## config.mk

```make
export PLATFORM = ihp-sg13g2
export DESIGN_NAME = tile_access_arbiter_flat
export DESIGN_NICKNAME = d
export VERILOG_FILES = /design/src/rtl/overcooked_pkg.sv /design/src/rtl/tile_access_arbiter_if.sv /design/src/rtl/tile_coord_mapper.sv /design/src/rtl/tile_access_arbiter.sv /design/src/flat_wrapper.sv
export SDC_FILE = /design/constraint.sdc
export NUM_CORES = 1
export LEC_CHECK = 0
export ABC_CLOCK_PERIOD_IN_PS = 3000
export BUFFER_PORTS_ARGS = -buffer_cell sg13g2_buf_2
export CORE_MARGIN = 22
export CORE_UTILIZATION = 42
export CTS_BUF_LIST = sg13g2_buf_2
export DETAILED_ROUTE_END_ITERATION = 7
export PLACE_DENSITY = 0.65
export SLEW_MARGIN = 40
export SYNTH_ARGS = -nofsm -noshare
export SYNTH_HDL_FRONTEND = slang
export SYNTH_HIERARCHICAL = 1
export SYNTH_SLANG_ARGS = --single-unit
```

## constraint.sdc

```tcl
create_clock -name Clk -period 3 [get_ports Clk]
set_input_delay 0.6 -clock Clk [delete_from_list [all_inputs] [get_ports Clk]]
set_output_delay 0.6 -clock Clk [all_outputs]
set_load 0.005 [all_outputs]
```

## src/rtl/overcooked_pkg.sv

```systemverilog
// Shared kitchen types and tile-grid geometry for the chef/tile-state datapath.
package overcooked_pkg;

    localparam int unsigned X_ORIGIN  = 20;
    localparam int unsigned Y_ORIGIN  = 100;
    localparam int unsigned TILE_SIZE = 40;
    localparam int unsigned NUM_COLS  = 15;
    localparam int unsigned NUM_ROWS  = 8;
    localparam int unsigned ITEM_W    = 3;
    localparam int unsigned COORD_W   = 10;
    localparam int unsigned IDX_W     = 7;

    typedef enum logic [ITEM_W-1:0] {
        NONE   = 3'd0,
        ONION  = 3'd1,
        TOMATO = 3'd2,
        PLATE  = 3'd3,
        SOUP   = 3'd4
    } item_t;

    typedef enum logic {
        OpPick = 1'b0,
        OpDrop = 1'b1
    } op_t;

    typedef enum logic [2:0] {
        StIdle,
        StMap,
        StRead,
        StDecide,
        StWrite,
        StResp
    } arb_state_t;

    function automatic logic [1:0] chef_onehot(input logic chef);
        return chef ? 2'b10 : 2'b01;
    endfunction

endpackage

```

## src/rtl/tile_access_arbiter_if.sv

```systemverilog
// Chef request/ack bus plus tile-state RAM port of the tile access arbiter.
interface tile_access_arbiter_if;
    import overcooked_pkg::*;

    logic [1:0]         req;
    logic [COORD_W-1:0] x0;
    logic [COORD_W-1:0] y0;
    logic [COORD_W-1:0] x1;
    logic [COORD_W-1:0] y1;
    logic [1:0]         op;
    logic [ITEM_W-1:0]  hold0;
    logic [ITEM_W-1:0]  hold1;
    logic [1:0]         ack;
    logic               success;
    logic [ITEM_W-1:0]  item_out;
    logic [IDX_W-1:0]   tile_idx;
    logic [IDX_W-1:0]   ram_addr;
    logic [ITEM_W-1:0]  ram_rdata;
    logic               ram_we;
    logic [ITEM_W-1:0]  ram_wdata;
    logic               busy;

    modport slave (
        input  req, x0, y0, x1, y1, op, hold0, hold1, ram_rdata,
        output ack, success, item_out, tile_idx, ram_addr, ram_we, ram_wdata, busy
    );

    modport master (
        output req, x0, y0, x1, y1, op, hold0, hold1, ram_rdata,
        input  ack, success, item_out, tile_idx, ram_addr, ram_we, ram_wdata, busy
    );

endinterface

```

## src/rtl/tile_coord_mapper.sv

```systemverilog
// Maps a chef pixel position to a linear tile index and flags positions off the grid.
module tile_coord_mapper
    import overcooked_pkg::*;
(
    input  logic [COORD_W-1:0] x_i,
    input  logic [COORD_W-1:0] y_i,
    output logic [IDX_W-1:0]   idx_o,
    output logic               in_bounds_o
);

    localparam logic [COORD_W-1:0] XMin    = COORD_W'(X_ORIGIN);
    localparam logic [COORD_W-1:0] XEnd    = COORD_W'(X_ORIGIN + NUM_COLS * TILE_SIZE);
    localparam logic [COORD_W-1:0] YMin    = COORD_W'(Y_ORIGIN);
    localparam logic [COORD_W-1:0] YEnd    = COORD_W'(Y_ORIGIN + NUM_ROWS * TILE_SIZE);
    localparam logic [COORD_W-1:0] TileSz  = COORD_W'(TILE_SIZE);
    localparam logic [COORD_W-1:0] NumCols = COORD_W'(NUM_COLS);

    logic [COORD_W-1:0] dx, dy, col, row;

    always_comb begin
        in_bounds_o = (x_i >= XMin) && (x_i < XEnd) && (y_i >= YMin) && (y_i < YEnd);
        dx = '0;
        dy = '0;
        // Offsets are only formed on-grid so the unsigned subtraction never wraps.
        if (in_bounds_o) begin
            dx = x_i - XMin;
            dy = y_i - YMin;
        end
        col   = dx / TileSz;
        row   = dy / TileSz;
        idx_o = IDX_W'(col + row * NumCols);
    end

endmodule

```

## src/rtl/tile_access_arbiter.sv

```systemverilog
// Round-robin arbiter serialising both chefs' pick/drop read-modify-writes on the tile RAM.
module tile_access_arbiter
    import overcooked_pkg::*;
(
    input  logic                  Clk,
    input  logic                  Reset_n,
    tile_access_arbiter_if.slave  bus_io
);

    arb_state_t         state_q, state_d;
    logic               last_q, last_d;
    logic               gnt_q, gnt_d;
    logic [1:0]         mask_q, mask_d;
    logic [COORD_W-1:0] x_q, x_d, y_q, y_d;
    op_t                op_q, op_d;
    logic [ITEM_W-1:0]  hold_q, hold_d;
    logic [IDX_W-1:0]   idx_q, idx_d;
    logic               succ_q, succ_d;
    logic [ITEM_W-1:0]  item_q, item_d;
    logic [ITEM_W-1:0]  wdata_q, wdata_d;

    logic [1:0]         req_eff;
    logic               grant;
    logic [ITEM_W-1:0]  tile;
    logic [IDX_W-1:0]   map_idx;
    logic               map_in_bounds;

    tile_coord_mapper u_mapper (
        .x_i         (x_q),
        .y_i         (y_q),
        .idx_o       (map_idx),
        .in_bounds_o (map_in_bounds)
    );

    always_ff @(posedge Clk or negedge Reset_n) begin
        if (!Reset_n) begin
            state_q <= StIdle;
            last_q  <= 1'b1;
            gnt_q   <= 1'b0;
            mask_q  <= '0;
            x_q     <= '0;
            y_q     <= '0;
            op_q    <= OpPick;
            hold_q  <= '0;
            idx_q   <= '0;
            succ_q  <= 1'b0;
            item_q  <= '0;
            wdata_q <= '0;
        end else begin
            state_q <= state_d;
            last_q  <= last_d;
            gnt_q   <= gnt_d;
            mask_q  <= mask_d;
            x_q     <= x_d;
            y_q     <= y_d;
            op_q    <= op_d;
            hold_q  <= hold_d;
            idx_q   <= idx_d;
            succ_q  <= succ_d;
            item_q  <= item_d;
            wdata_q <= wdata_d;
        end
    end

    always_comb begin
        state_d = state_q;
        last_d  = last_q;
        gnt_d   = gnt_q;
        mask_d  = '0;
        x_d     = x_q;
        y_d     = y_q;
        op_d    = op_q;
        hold_d  = hold_q;
        idx_d   = idx_q;
        succ_d  = succ_q;
        item_d  = item_q;
        wdata_d = wdata_q;
        req_eff = '0;
        grant   = 1'b0;
        tile    = bus_io.ram_rdata;

        bus_io.ack       = '0;
        bus_io.success   = 1'b0;
        bus_io.item_out  = '0;
        bus_io.tile_idx  = '0;
        bus_io.ram_addr  = '0;
        bus_io.ram_we    = 1'b0;
        bus_io.ram_wdata = '0;
        bus_io.busy      = (state_q != StIdle);

        unique case (state_q)
            StIdle: begin
                // The chef acked last cycle may still show req; ignore it for one cycle.
                req_eff = bus_io.req & ~mask_q;
                if (req_eff != 2'b00) begin
                    grant   = (req_eff == 2'b11) ? ~last_q : req_eff[1];
                    gnt_d   = grant;
                    last_d  = grant;
                    x_d     = grant ? bus_io.x1 : bus_io.x0;
                    y_d     = grant ? bus_io.y1 : bus_io.y0;
                    op_d    = op_t'(bus_io.op[grant]);
                    hold_d  = grant ? bus_io.hold1 : bus_io.hold0;
                    state_d = StMap;
                end
            end
            StMap: begin
                if (map_in_bounds) begin
                    idx_d   = map_idx;
                    state_d = StRead;
                end else begin
                    idx_d   = '0;
                    succ_d  = 1'b0;
                    item_d  = hold_q;
                    state_d = StResp;
                end
            end
            StRead: begin
                bus_io.ram_addr = idx_q;
                state_d         = StDecide;
            end
            StDecide: begin
                bus_io.ram_addr = idx_q;
                succ_d  = 1'b0;
                item_d  = hold_q;
                wdata_d = '0;
                if (op_q == OpPick) begin
                    if (tile != '0 && hold_q == '0) begin
                        succ_d = 1'b1;
                        item_d = tile;
                    end
                end else if (tile == '0 && hold_q != '0) begin
                    succ_d  = 1'b1;
                    item_d  = '0;
                    wdata_d = hold_q;
                end
                state_d = StWrite;
            end
            StWrite: begin
                bus_io.ram_addr  = idx_q;
                bus_io.ram_we    = succ_q;
                bus_io.ram_wdata = succ_q ? wdata_q : '0;
                state_d          = StResp;
            end
            StResp: begin
                bus_io.ack      = chef_onehot(gnt_q);
                bus_io.success  = succ_q;
                bus_io.item_out = item_q;
                bus_io.tile_idx = idx_q;
                mask_d          = chef_onehot(gnt_q);
                state_d         = StIdle;
            end
            default: state_d = StIdle;
        endcase
    end

endmodule

```

## src/flat_wrapper.sv

```systemverilog
// flat-port wrapper written by rule: the top's interface ports become plain ports
module tile_access_arbiter_flat import overcooked_pkg::*;
  (Clk, Reset_n, bus_io_req, bus_io_x0, bus_io_y0, bus_io_x1, bus_io_y1, bus_io_op, bus_io_hold0, bus_io_hold1, bus_io_ram_rdata, bus_io_ack, bus_io_success, bus_io_item_out, bus_io_tile_idx, bus_io_ram_addr, bus_io_ram_we, bus_io_ram_wdata, bus_io_busy);
  tile_access_arbiter_if bus_io_i ();
  input  logic Clk;
  input  logic Reset_n;
  input wire logic [$bits(bus_io_i.req)-1:0] bus_io_req;
  input wire logic [$bits(bus_io_i.x0)-1:0] bus_io_x0;
  input wire logic [$bits(bus_io_i.y0)-1:0] bus_io_y0;
  input wire logic [$bits(bus_io_i.x1)-1:0] bus_io_x1;
  input wire logic [$bits(bus_io_i.y1)-1:0] bus_io_y1;
  input wire logic [$bits(bus_io_i.op)-1:0] bus_io_op;
  input wire logic [$bits(bus_io_i.hold0)-1:0] bus_io_hold0;
  input wire logic [$bits(bus_io_i.hold1)-1:0] bus_io_hold1;
  input wire logic [$bits(bus_io_i.ram_rdata)-1:0] bus_io_ram_rdata;
  output wire logic [$bits(bus_io_i.ack)-1:0] bus_io_ack;
  output wire logic [$bits(bus_io_i.success)-1:0] bus_io_success;
  output wire logic [$bits(bus_io_i.item_out)-1:0] bus_io_item_out;
  output wire logic [$bits(bus_io_i.tile_idx)-1:0] bus_io_tile_idx;
  output wire logic [$bits(bus_io_i.ram_addr)-1:0] bus_io_ram_addr;
  output wire logic [$bits(bus_io_i.ram_we)-1:0] bus_io_ram_we;
  output wire logic [$bits(bus_io_i.ram_wdata)-1:0] bus_io_ram_wdata;
  output wire logic [$bits(bus_io_i.busy)-1:0] bus_io_busy;
  assign bus_io_i.req = bus_io_req;
  assign bus_io_i.x0 = bus_io_x0;
  assign bus_io_i.y0 = bus_io_y0;
  assign bus_io_i.x1 = bus_io_x1;
  assign bus_io_i.y1 = bus_io_y1;
  assign bus_io_i.op = bus_io_op;
  assign bus_io_i.hold0 = bus_io_hold0;
  assign bus_io_i.hold1 = bus_io_hold1;
  assign bus_io_i.ram_rdata = bus_io_ram_rdata;
  assign bus_io_ack = bus_io_i.ack;
  assign bus_io_success = bus_io_i.success;
  assign bus_io_item_out = bus_io_i.item_out;
  assign bus_io_tile_idx = bus_io_i.tile_idx;
  assign bus_io_ram_addr = bus_io_i.ram_addr;
  assign bus_io_ram_we = bus_io_i.ram_we;
  assign bus_io_ram_wdata = bus_io_i.ram_wdata;
  assign bus_io_busy = bus_io_i.busy;
  tile_access_arbiter u_core (.Clk(Clk), .Reset_n(Reset_n), .bus_io(bus_io_i));
endmodule
```

# Word level (Yosys, flattened, before mapping)
# Index checks and enable logic that the tools add are counted.
classes:
  n_eq_ne: 8
  div: 2
  n_addsub: 3
  order_cmp: 5
  n_mux: 33
  bitwise: 3
  mul: 1
  reduce_logical: 16
op_table:
  columns: ["op", "count"]
  rows:
  - ["$mux 10", 4]
  - ["$mux 3", 12]
  - ["$mux 7", 3]
  - ["$div 10x6->10 const B", 2]
  - ["$pmux 3 s5", 1]
  - ["$ge 10x5->1 const B", 1]
  - ["$ge 10x7->1 const B", 1]
  - ["$lt 10x10->1 const B", 1]
  - ["$lt 10x9->1 const B", 1]
  - ["$mul 10x4->7 const B", 1]
  - ["$sub 10x5->10 const B", 1]
  - ["$sub 10x7->10 const B", 1]
  - ["$logic_not 3->1", 3]
  - ["$mux 1", 9]
  - ["$reduce_bool 3->1", 3]
  - ["$add 7x7->7", 1]
  - ["$eq 3x2->1 const B", 2]
  - ["$eq 3x3->1 const B", 2]
  - ["$pmux 3 s2", 1]
  - ["$logic_and 1x1->1", 5]
  - ["$mux 2", 2]
  - ["$reduce_and 2->1", 2]
  - ["$reduce_bool 2->1", 2]
  - ["$eq 3x1->1 const B", 1]
  - ["9 further kinds", 9]
totals:
  inputBits: 55
  wordCells: 83
  reg_bits: 45
  output_inout_bits: 25

# Longest topological paths before layout
# Gate-level depths: netlist of the first run.
depth:
  word_depth: 9
  depth_mapped: 16
  depth_no_buf: 13

# Hierarchy
# Netlist of the first run, hierarchy kept.
by_module_without_submodules:
  columns: ["mod", "cells_per_inst", "instances", "area_each_um2", "seq_area_each_um2"]
  rows:
  - ["tile_access_arbiter", 206, 1, 4212.9, 2204.5]
  - ["tile_coord_mapper", 247, 1, 2478.2, 0.0]

# Worst setup path after synthesis of the first run
# No wires, ideal clock.
synth_path:
  path_kind: "reg2reg"
  startpoint: "register u_core.x_q[7]"
  endpoint: "register u_core.idx_q[6]"
  arrival_ps: 2056
  slack_ps: 817
  required_time_ps: 2872
  stages_incl_launch_ff: 15
  path_buffers: 2
  setup_ps: 128
  period_less_slack_ps: 2183
  cell_sequence: "dfrbpq_1 buf_4 or2_1 a221oi_1 buf_2 nand4_1 a21o_1 a221oi_1 nor2_2 or3_1 mux2_1 a21o_1 a22oi_1 nand3_1 o21ai_1"
synth_via:
  elab_chain_cells: 9
  word_cells_on_any_way: 13
  classes_between: "add/sub: 2; mul: 1; div: 2; order compare: 2; mux: 3; reduce/logical: 3"
synth_lines:
  columns: ["item", "line_no", "text"]
  rows:
  - ["start: declaration", "tile_access_arbiter.sv:14", "logic [COORD_W-1:0] x_q, x_d, y_q, y_d;"]
  - ["start signal: assignment", "tile_access_arbiter.sv:41", "x_q <= '0;"]
  - ["start signal: assignment", "tile_access_arbiter.sv:54", "x_q <= x_d;"]
  - ["$ge 10x5->1 / $lt 10x10->1 (equally long branches)", "tile_coord_mapper.sv:21", "in_bounds_o = (x_i >= XMin) && (x_i < XEnd) && (y_i >= YMin) && (y_i < YEnd);"]
  - ["$logic_and 1x1->1 (3 in a row)", "tile_coord_mapper.sv:21", null]
  - ["$mux 10", "tile_coord_mapper.sv:25", "if (in_bounds_o) begin"]
  - ["$div 10x6->10", "tile_coord_mapper.sv:30", "row = dy / TileSz;"]
  - ["$mul 10x4->7", "tile_coord_mapper.sv:31", "idx_o = IDX_W'(col + row * NumCols);"]
  - ["$add 7x7->7 *", "tile_coord_mapper.sv:31", null]
  - ["via u_core.map_idx[6]", "tile_access_arbiter.sv:25", "logic [IDX_W-1:0] map_idx;"]
  - ["$mux 7 *", "tile_access_arbiter.sv:107", "if (map_in_bounds) begin"]
  - ["end signal: assignment", "tile_access_arbiter.sv:58", "idx_q <= idx_d;"]
  - ["end: declaration", "tile_access_arbiter.sv:17", "logic [IDX_W-1:0] idx_q, idx_d;"]
# The timed path passes the listed nets; every way through them passes the cells marked *.
# A chain may end at the register's enable or synchronous reset.

# Final worst setup path of the first run
layout_path:
  startpoint: "register u_core.x_q[8]"
  endpoint: "register u_core.idx_q[4]"
# The elaborated chain is that of the path after synthesis.

==> results.md, run 1 <==
* Die Y at 167 um
* DRT iter0 DRCs at 249
* Placer Congestion at 0.545
* Post-CTS Setup Inserts at 0
* Period minus WS final at about 2.6 ns
* Maximum clock path buffer count at 2
* Worst Clk Skew at 0.0182 ns
* Yosys warning total at 5
* Critical Path End Type: register
* Crit path DAT at 2.77 ns
* Total track usage at 6.12%
* Die area at approximately 28000 um^2
* Clock Latency Late Sink at 0.26 ns
* Final setup viols at 0
* Hold Path End: u_core/wdata_q[2]
* F_max at 379 MHz
* Worst-Margin Slew at 0.479 ns
* Clock Tree Root: buf_2
* Synth Instances at 441
* Fill cell count at 927
* Leak at 0.519 uW
* Worst-path clk slew at around 0.080 ns
* Reg2reg path depth at 13
* DR pass1 iterations at 4
* Crit path max-delay cell type: o21ai_1
* Crit path required time at 3.13 ns
* Largest net degree at the start of global routing at 9
* Vias per cell at 6.09
* DR WL/cell at 23.2 um
* Pins over their fanout limit at 0
* Synthesized Nets at 496
* Pwr dens at 481 nW/um^2
* Post-DP HPWL at a little over 10000 um
* # diodes at 0
* Vias in the first global route at 3350
* Num CTS Buffers at 9
* Clock H-tree levels at 3
* Die X at 167 um
* Routed vias at 3275
* RSZ-0062 raised after global routing: no
* Worst flop-to-flop path endpoint: u_core/idx_q[4]
* Port bufs at 71
* R2R Setup Slk at roughly 0.36 ns
* Status: completed
* Tot Pwr at about 3400 uW
* Share of layout cells above drive strength 1 at roughly 16%
* Mapped cell area at 6350 um^2
* Initial antenna violation count at 0
* Hold depth at 2
* Slowest stage delay, CP at between 0.2 and 0.3 ns
* Final Hold Violating Endpoints at 0
* CTS hold repair buffers at 0
* Drt total wl at about 12000 um
* Maximum vdd drop at around 7000 uV
* Worst hold path class: reg2reg
* Max-Cap Viols at 0
* Initial core utilization at 42.7%
* Core ar. at 14900 um^2
* Clock sink count at 41
* Final Cycle Share at 88.0%
* Setup TNS at 0 ns
* Slew HR at 80.9%
* Pins Over Slew Limit at 0
* Syn avg cell area at 14.4 um^2
* First-pass GRT wire length at about 20000 um
* P&R area growth vs syn at 10.4%
* GRT Residual Overflow at 0
* CP Max Fanout at 8
* Kind of critical path: reg2reg
* IO Pins at 80
* Final net count at 588
* FF-to-FF Start: u_core/x_q[8]
* Hold path start: u_core/wdata_q[2]
* # rows at 32
* Cell chain of the critical path: buf_1 -> nor4_1 -> nand3_1 -> nand3b_1 -> or2_1 -> mux4_1 -> o21ai_1 -> a21oi_2 -> a221oi_1 -> a21oi_1 -> a21oi_1 -> nand3_1 -> o21ai_1
* Remaining antenna violation count at 0
* Tap Cells at 0
* Post-CTS sizing at 0
* Startpoint types: register
* Drt drc at 0
* CTS tree: done
-- registers in the layout, indices dropped and copies added, names as in the netlist --
name / count
u_core/x_q: 8
u_core/y_q: 8
u_core/idx_q: 7
u_core/hold_q: 3
u_core/item_q: 3
u_core/state_q: 3
u_core/wdata_q: 3
u_core/mask_q: 2
u_core/gnt_q: 1
u_core/last_q: 1
u_core/op_q: 1
u_core/succ_q: 1
-- cell type report --
class,instances,area (um^2),area share (%)
multi-input cells,346,3820,54.5
flip-flops and latches,41,2010,28.6
repair buffers,110,927,13.2
inverters,25,138,1.97
clock buffers,9,81.6,1.16
clock inverters,7,38.1,0.543
-- critical path, delay by kind of cell (launching register included) --
kind                   cells  cell delay, ns
muxes                      1            0.18
buffers and inverters      1            0.14
and+or+nand+nor            5            1.04
AOI/OAI and AO/OA          6            0.94
DFF                        1            0.21
-- placed cells by master (no fill, tap or decap), types with 2 or more instances in the layout --
cell type  count
buf_2         80
mux2_1        45
dfrbpq_1      41
o21ai_1       40
buf_1         39
and2_1        38
nand2_1       34
inv_1         31
nor2_1        27
a21oi_1       21
nand3_1       19
a221oi_1      18
a21o_1        12
nor3_1        12
a22oi_1       10
nand2b_1       9
and3_1         8
xnor2_1        8
nor4_1         6
nand4_1        6
nor2b_1        5
nand3b_1       5
or2_1          5
or3_1          3
or4_1          3
xor2_1         3
and4_1         2
-- worst max-delay path by stage --
stage,end,cells after the start,from
floorplan,u_core/idx_q[6],14,u_core/x_q[7]
global placement,u_core/idx_q[4],13,u_core/x_q[8]
detailed placement,u_core/idx_q[6],14,u_core/y_q[5]
CTS,u_core/idx_q[4],13,u_core/x_q[8]
global route,u_core/idx_q[4],13,u_core/x_q[8]
finish,u_core/idx_q[4],13,u_core/x_q[8]
-- per-layer routing --
layer	vias up	wire length [um]	track usage, %
Metal1	1789	-	-
Metal2	1420	6960	15.7
Metal3	64	5310	9.53
Metal4	2	206	0
Metal5	-	9	0
-- where the power goes --
| part | internal (uW) | switching, uW |
|---|---|---|
| registers | 1070 | 151 |
| clock network | 66.4 | 129 |
| logic | 853 | 1110 |
-- per-stage QoR --
| stage | std cells | utilization [%] | hold slack, ns | area, um^2 | setup WS (ns) |
|---|---|---|---|---|---|
| after global routing | 538 | 47.2 | 0.313 | 7010 | 0.115 |
| after CTS | 538 | 47.2 | 0.303 | 7010 | 0.391 |
| after detailed placement | 522 | 46.4 | 0.280 | 6890 | 0.433 |
| final | 538 | 47.2 | 0.295 | 7010 | 0.359 |
| after floorplan | 441 | - | 0.255 | 6350 | 0.817 |
| after global placement | 522 | 46.4 | 0.278 | 6890 | 0.465 |
Note: power is estimated with default switching activity, not from simulation.
==> run 2, diff against run 1 <==
--- a/config.mk
+++ b/config.mk
@@ -9,9 +9,10 @@
 export BUFFER_PORTS_ARGS = -buffer_cell sg13g2_buf_2
 export CORE_MARGIN = 22
 export CORE_UTILIZATION = 42
-export CTS_BUF_LIST = sg13g2_buf_2
+export CTS_BUF_LIST = sg13g2_buf_4 sg13g2_buf_8 sg13g2_buf_16
 export DETAILED_ROUTE_END_ITERATION = 7
 export PLACE_DENSITY = 0.65
+export REMOVE_ABC_BUFFERS = 1
 export SLEW_MARGIN = 40
 export SYNTH_ARGS = -nofsm -noshare
 export SYNTH_HDL_FRONTEND = slang
==> run 2 against run 1 <==
Worst hold slack worse by 0.0036 ns; global-route usage up 0.12 points; first-iteration DRC count down 14%; clock skew down 0.014 ns; wire length up 0.94%; die area unchanged; combinational power about the same; flip-flop and latch count unchanged; cell count up 0.19%; worst setup slack better by 0.034 ns; register-to-register slack better by 0.03 ns; sequential share of layout area down 0.24 points; critical path type unchanged; critical endpoint unchanged; largest power group unchanged.
==> results.md, run 2 (synthesized netlist as in run 1, its figures left out) <==
* Status: completed
* Drt total wl at 12600 um
* Initial antenna violation count at 0
* Tap Cells at 0
* Post-CTS sizing at 0
* DP Worst Slack at 0.436 ns
* Port bufs at 71
* Die area at 27900 um^2
* GRT Residual Overflow at 0
* Hold depth at 1
* IO Pins at 80
* Reg2reg path depth at 14
* Final net count at approximately 600
* First-pass GRT wire length at 20500 um
* Final setup viols at 0
* Commonest non-fill, non-tap cell in the layout: buf_2
* Maximum vdd drop at 5460 uV
* Leading cell types in the layout, fill and taps excluded: buf_2, mux2_1, dfrbpq_1, o21ai_1
* Final Hold Violating Endpoints at 0
* Maximum clock path buffer count at 2
* Remaining antenna violation count at 0
* GR Layer Usage Metal4 at 0%
* CTS tree: done
* F_max at 383 MHz
* Gr busiest metal: Metal2
* Die X at 167 um
* Initial core utilization at 42.7%
* Pins over their fanout limit at 0
* Final Cycle Share at 86.9%
* DR pass1 iterations at 4
* Vias in the first global route at 3393
* Placer Congestion at 0.534
* Largest net degree at the start of global routing at 9
* # rows at 32
* Leak at 0.518 uW
* Clock Latency Late Sink at approximately 0.23 ns
* Final worst setup slack at slightly below 0.4 ns
* Metal3 Use GR at about 8.8%
* Crit path DAT at 2.71 ns
* Clock sink count at about 40
* Biggest regs: u_core/x_q: 8 flops, u_core/y_q: 8 flops, u_core/idx_q: 7 flops
* # diodes at 0
* RSZ-0062 raised after global routing: no
* Period minus WS final at 2.61 ns
* DRT iter0 DRCs at 213
* CTS hold repair buffers at 0
* Clock H-tree levels at 3
* Crit path required time at 3.10 ns
* Metal2 usage at 17.1%
* Kind of critical path: reg2reg
* Startpoint types: register
* Die Y at 167 um
* Num CTS Buffers at 9
* Post-CTS Setup Inserts at 0
* Critical Path End Type: register
* Worst-Margin Slew at roughly 0.43 ns
* Drt drc at 0
* Fin util at roughly 48%
* Total track usage at between 6 and 7%
* Slew HR at a little over 80%
* Share of layout cells above drive strength 1 at around 17%
* Clock Tree Root: buf_4
* Core ar. at 14900 um^2
* Pwr dens at slightly below 500 nW/um^2
* CP Max Fanout at 7
* Vias per cell at 6.25
* Worst hold path class: reg2reg
* Max-Cap Viols at 0
* Routed vias at 3371
* Worst-path clk slew at 0.05 ns
* Worst Clk Skew at 0.00446 ns
* Post-DP HPWL at 10200 um
* Pins Over Slew Limit at 0
* DR WL/cell at 23.4 um
* P&R area growth vs syn at 11.4%
* Setup TNS at 0 ns
## run 2: routing by layer
metal   wire, um  part of all wire, %
Metal2      7020                   56
Metal3      5190                   41
Metal4       358                  2.8
Metal5        32                 0.25
## run 2: path summary, 6_finish.rpt
check,start,endpoint,slack (ns)
worst min-delay path,u_core/gnt_q,u_core/mask_q[0],0.29
min in group asynchronous,Reset_n,u_core/y_q[9],0.56
worst min register to register,u_core/gnt_q,u_core/mask_q[0],0.29
worst max register to register,u_core/y_q[3],u_core/idx_q[4],0.39
worst max-delay path,u_core/y_q[3],u_core/idx_q[4],0.39
max in group asynchronous,Reset_n,u_core/idx_q[3],1.91
## run 2: report_power, final
part / internal (uW) / total (uW) / switching [uW]
logic: 857 / 1970 / 1110
registers: 1070 / 1220 / 147
clock network: 117 / 252 / 134
total: 2050 / 3440 / 1400
## run 2: stage by stage
step                      hold WS, ns  instance area, um^2  power, uW  std cells
after floorplan                 0.255                 5970       2680        412
after global placement          0.278                 6900       3160        523
after detailed placement        0.284                 6900       3190        523
after CTS                       0.293                 7070       3450        539
after global routing            0.304                 7070       3730        539
final                           0.292                 7070       3440        539
## run 2: worst max-delay path, cell delays in order (launching register included)
cell and delay, ns:
dfrbpq_1 0.23, or3_1 0.24, a22oi_1 0.14, nand4_1 0.33, inv_2 0.11, buf_1 0.17, nand2_2 0.10, a221oi_1 0.31
or4_1 0.19, nand4_1 0.16, nor4_1 0.19, o21ai_1 0.08, a21oi_1 0.08, nand3_1 0.09, o21ai_1 0.05
## run 2: final cells by class
cell class              instances  area, um^2
clock inverters                 7        38.1
multi-input cells             346        3820
flip-flops and latches         41        2010
clock buffers                   9         131
repair buffers                111         938
fillers                       909        7790
inverters                      25         138
==> run 3, diff against run 2 <==
--- a/config.mk
+++ b/config.mk
@@ -11,6 +11,7 @@
 export CORE_UTILIZATION = 42
 export CTS_BUF_LIST = sg13g2_buf_4 sg13g2_buf_8 sg13g2_buf_16
 export DETAILED_ROUTE_END_ITERATION = 7
+export MAX_ROUTING_LAYER = Metal4
 export PLACE_DENSITY = 0.65
 export REMOVE_ABC_BUFFERS = 1
 export SLEW_MARGIN = 40
==> run 3 against run 2 <==
Clock skew is essentially flat; non-clock buffer count unchanged; sequential share of layout area did not move; die area did not move; wire length decreased by 0.14%; clock-buffer cell count stayed put; global-route usage grew 2.4 points; utilization stayed put; power is essentially flat.
==> results.md, run 3 (synthesized netlist as in run 1, its figures left out) <==
* Tap Cells at 0
* Initial antenna violation count at 0
* GRT Residual Overflow at 0
* Leak at 0.518 uW
* # diodes at 0
* Crit path max-delay cell type: nand4_1
* Final Hold Violating Endpoints at 0
* Worst Clk Skew at ~0.0046 ns
* DR WL/cell at 23.3 um
* Crit path required time at a little over 3 ns
* Post-DP HPWL at 10200 um
* Worst hold path class: reg2reg
* Remaining antenna violation count at 0
* CTS hold repair buffers at 0
* Final Cycle Share at 87.4%
* Status: completed
* Clock Latency Late Sink at 0.23 ns
* Vias per cell at roughly 6.3
* Cell chain of the critical path: or3_1 -> a22oi_1 -> nand4_1 -> inv_2 -> buf_1 -> nand2_2 -> a221oi_1 -> or4_1 -> nand4_1 -> nor4_1 -> o21ai_1 -> a21oi_1 -> nand3_1 -> o21ai_1
* Pins over their fanout limit at 0
* Die area at 27900 um^2
* Drt total wl at around 13000 um
* Die X at 167 um
* Multi-input gate area at 3820 um^2
* Clock sink count at 41
* Pins Over Slew Limit at 0
* WL Metal2 at 7020 um
* Drt drc at 0
* Wire length on Metal4 at 352 um
* RSZ-0062 raised after global routing: no
* # rows at 32
* Max-Cap Viols at 0
* Clock Tree Root: buf_4
* Period minus WS final at 2.62 ns
* Hold path start: u_core/gnt_q
* Kind of critical path: reg2reg
* DR pass1 iterations at 4
* DRT iter0 DRCs at 226
* Maximum vdd drop at between 5000 and 6000 uV
* Storage element area at approximately 2000 um^2
* Total track usage at 8.66%
* R2R Setup Slk at between 0.3 and 0.4 ns
* Fill cell count at 909
* Critical Path End Type: register
* Worst-Margin Slew at approximately 0.43 ns
* IO Pins at 80
* Reg2reg path depth at 14
* Post-CTS sizing at 0
* Commonest non-fill, non-tap cell in the layout: buf_2
* Worst-path clk slew at roughly 0.050 ns
* Biggest regs: u_core/x_q: 8 flops, u_core/y_q: 8 flops, u_core/idx_q: 7 flops
* Port bufs at 71
* CP Max Fanout at 7
* FF-to-FF Start: u_core/y_q[3]
* Share of layout cells above drive strength 1 at 16.5%
* Final setup viols at 0
* CP top delay family: simple AND/OR/NAND/NOR gates
* Setup TNS at 0 ns
* Tot Pwr at 3450 uW
* Placer Congestion at 0.664
* Pwr dens at 487 nW/um^2
* F_max at 381 MHz
* Clock H-tree levels at 3
* Die Y at 167 um
* First-pass GRT wire length at roughly 20000 um
* CTS tree: done
* P&R area growth vs syn at 11.4%
* Crit path DAT at 2.72 ns
* DR WL Metal3 at 5210 um
* Startpoint types: register
* Hold Path End: u_core/mask_q[0]
* Final net count at 589
* Initial core utilization at a little over two fifths
* Hold depth at 1
* Post-CTS Setup Inserts at 0
* Core ar. at about 15000 um^2
* Largest net degree at the start of global routing at 9
* Num CTS Buffers at 9
* Slew HR at 82.9%
* Fin util at 47.6%
* Worst path buffer plus inverter count at 2
* Leading cell types in the layout, fill and taps excluded: buf_2, mux2_1, dfrbpq_1, o21ai_1
* Maximum clock path buffer count at 2
* Vias in the first global route at 3389
* Routed vias at 3384
* Worst flop-to-flop path endpoint: u_core/idx_q[4]
* Slowest stage delay, CP at 0.35 ns
-- run 3: cell counts in the layout (fill, tap and decap cells not counted) --
No cell type changed its count.
-- run 3: worst max-delay path by stage --
stage,start,cells past startpoint,to
floorplan,u_core/x_q[7],13,u_core/idx_q[6]
global placement,u_core/y_q[3],14,u_core/idx_q[4]
detailed placement,u_core/y_q[3],14,u_core/idx_q[6]
CTS,u_core/y_q[3],14,u_core/idx_q[4]
global route,u_core/y_q[6],14,u_core/idx_q[4]
finish,u_core/y_q[3],14,u_core/idx_q[4]
-- run 3: layer usage --
| metal | global-route usage, % | vias to the layer above | part of all wire [%] |
|---|---|---|---|
| Metal4 | 0 | 0 | 2.8 |
| Metal5 | - | - | 0 |
| Metal2 | 17.1 | 1524 | 56 |
| Metal1 | - | 1790 | - |
| Metal3 | 8.83 | 70 | 41 |
-- run 3: stage by stage --
| step | hold slack, ns | area [um^2] | worst slack, ns | std cells |
|---|---|---|---|---|
| floorplan | 0.255 | 5970 | 0.468 | 412 |
| global placement | 0.278 | 6900 | 0.474 | 523 |
| detailed placement | 0.284 | 6900 | 0.436 | 523 |
| CTS | 0.293 | 7070 | 0.417 | 539 |
| global route | 0.304 | 7070 | 0.0856 | 539 |
| finish | 0.286 | 7070 | 0.377 | 539 |
-- run 3: final cells by class --
class | count | share of cell area, %
clock buffer | 9 | 1.85
clock inverter | 7 | 0.539
inverter | 25 | 1.95
multi-input combinational | 346 | 54.0
sequential | 41 | 28.4
timing repair buffer | 111 | 13.3
-- run 3: where the power goes --
| group | internal, uW | switching (uW) | total, uW |
|---|---|---|---|
| clock network | 117 | 134 | 252 |
| logic | 857 | 1110 | 1970 |
| registers | 1070 | 147 | 1220 |
| total | 2050 | 1400 | 3450 |
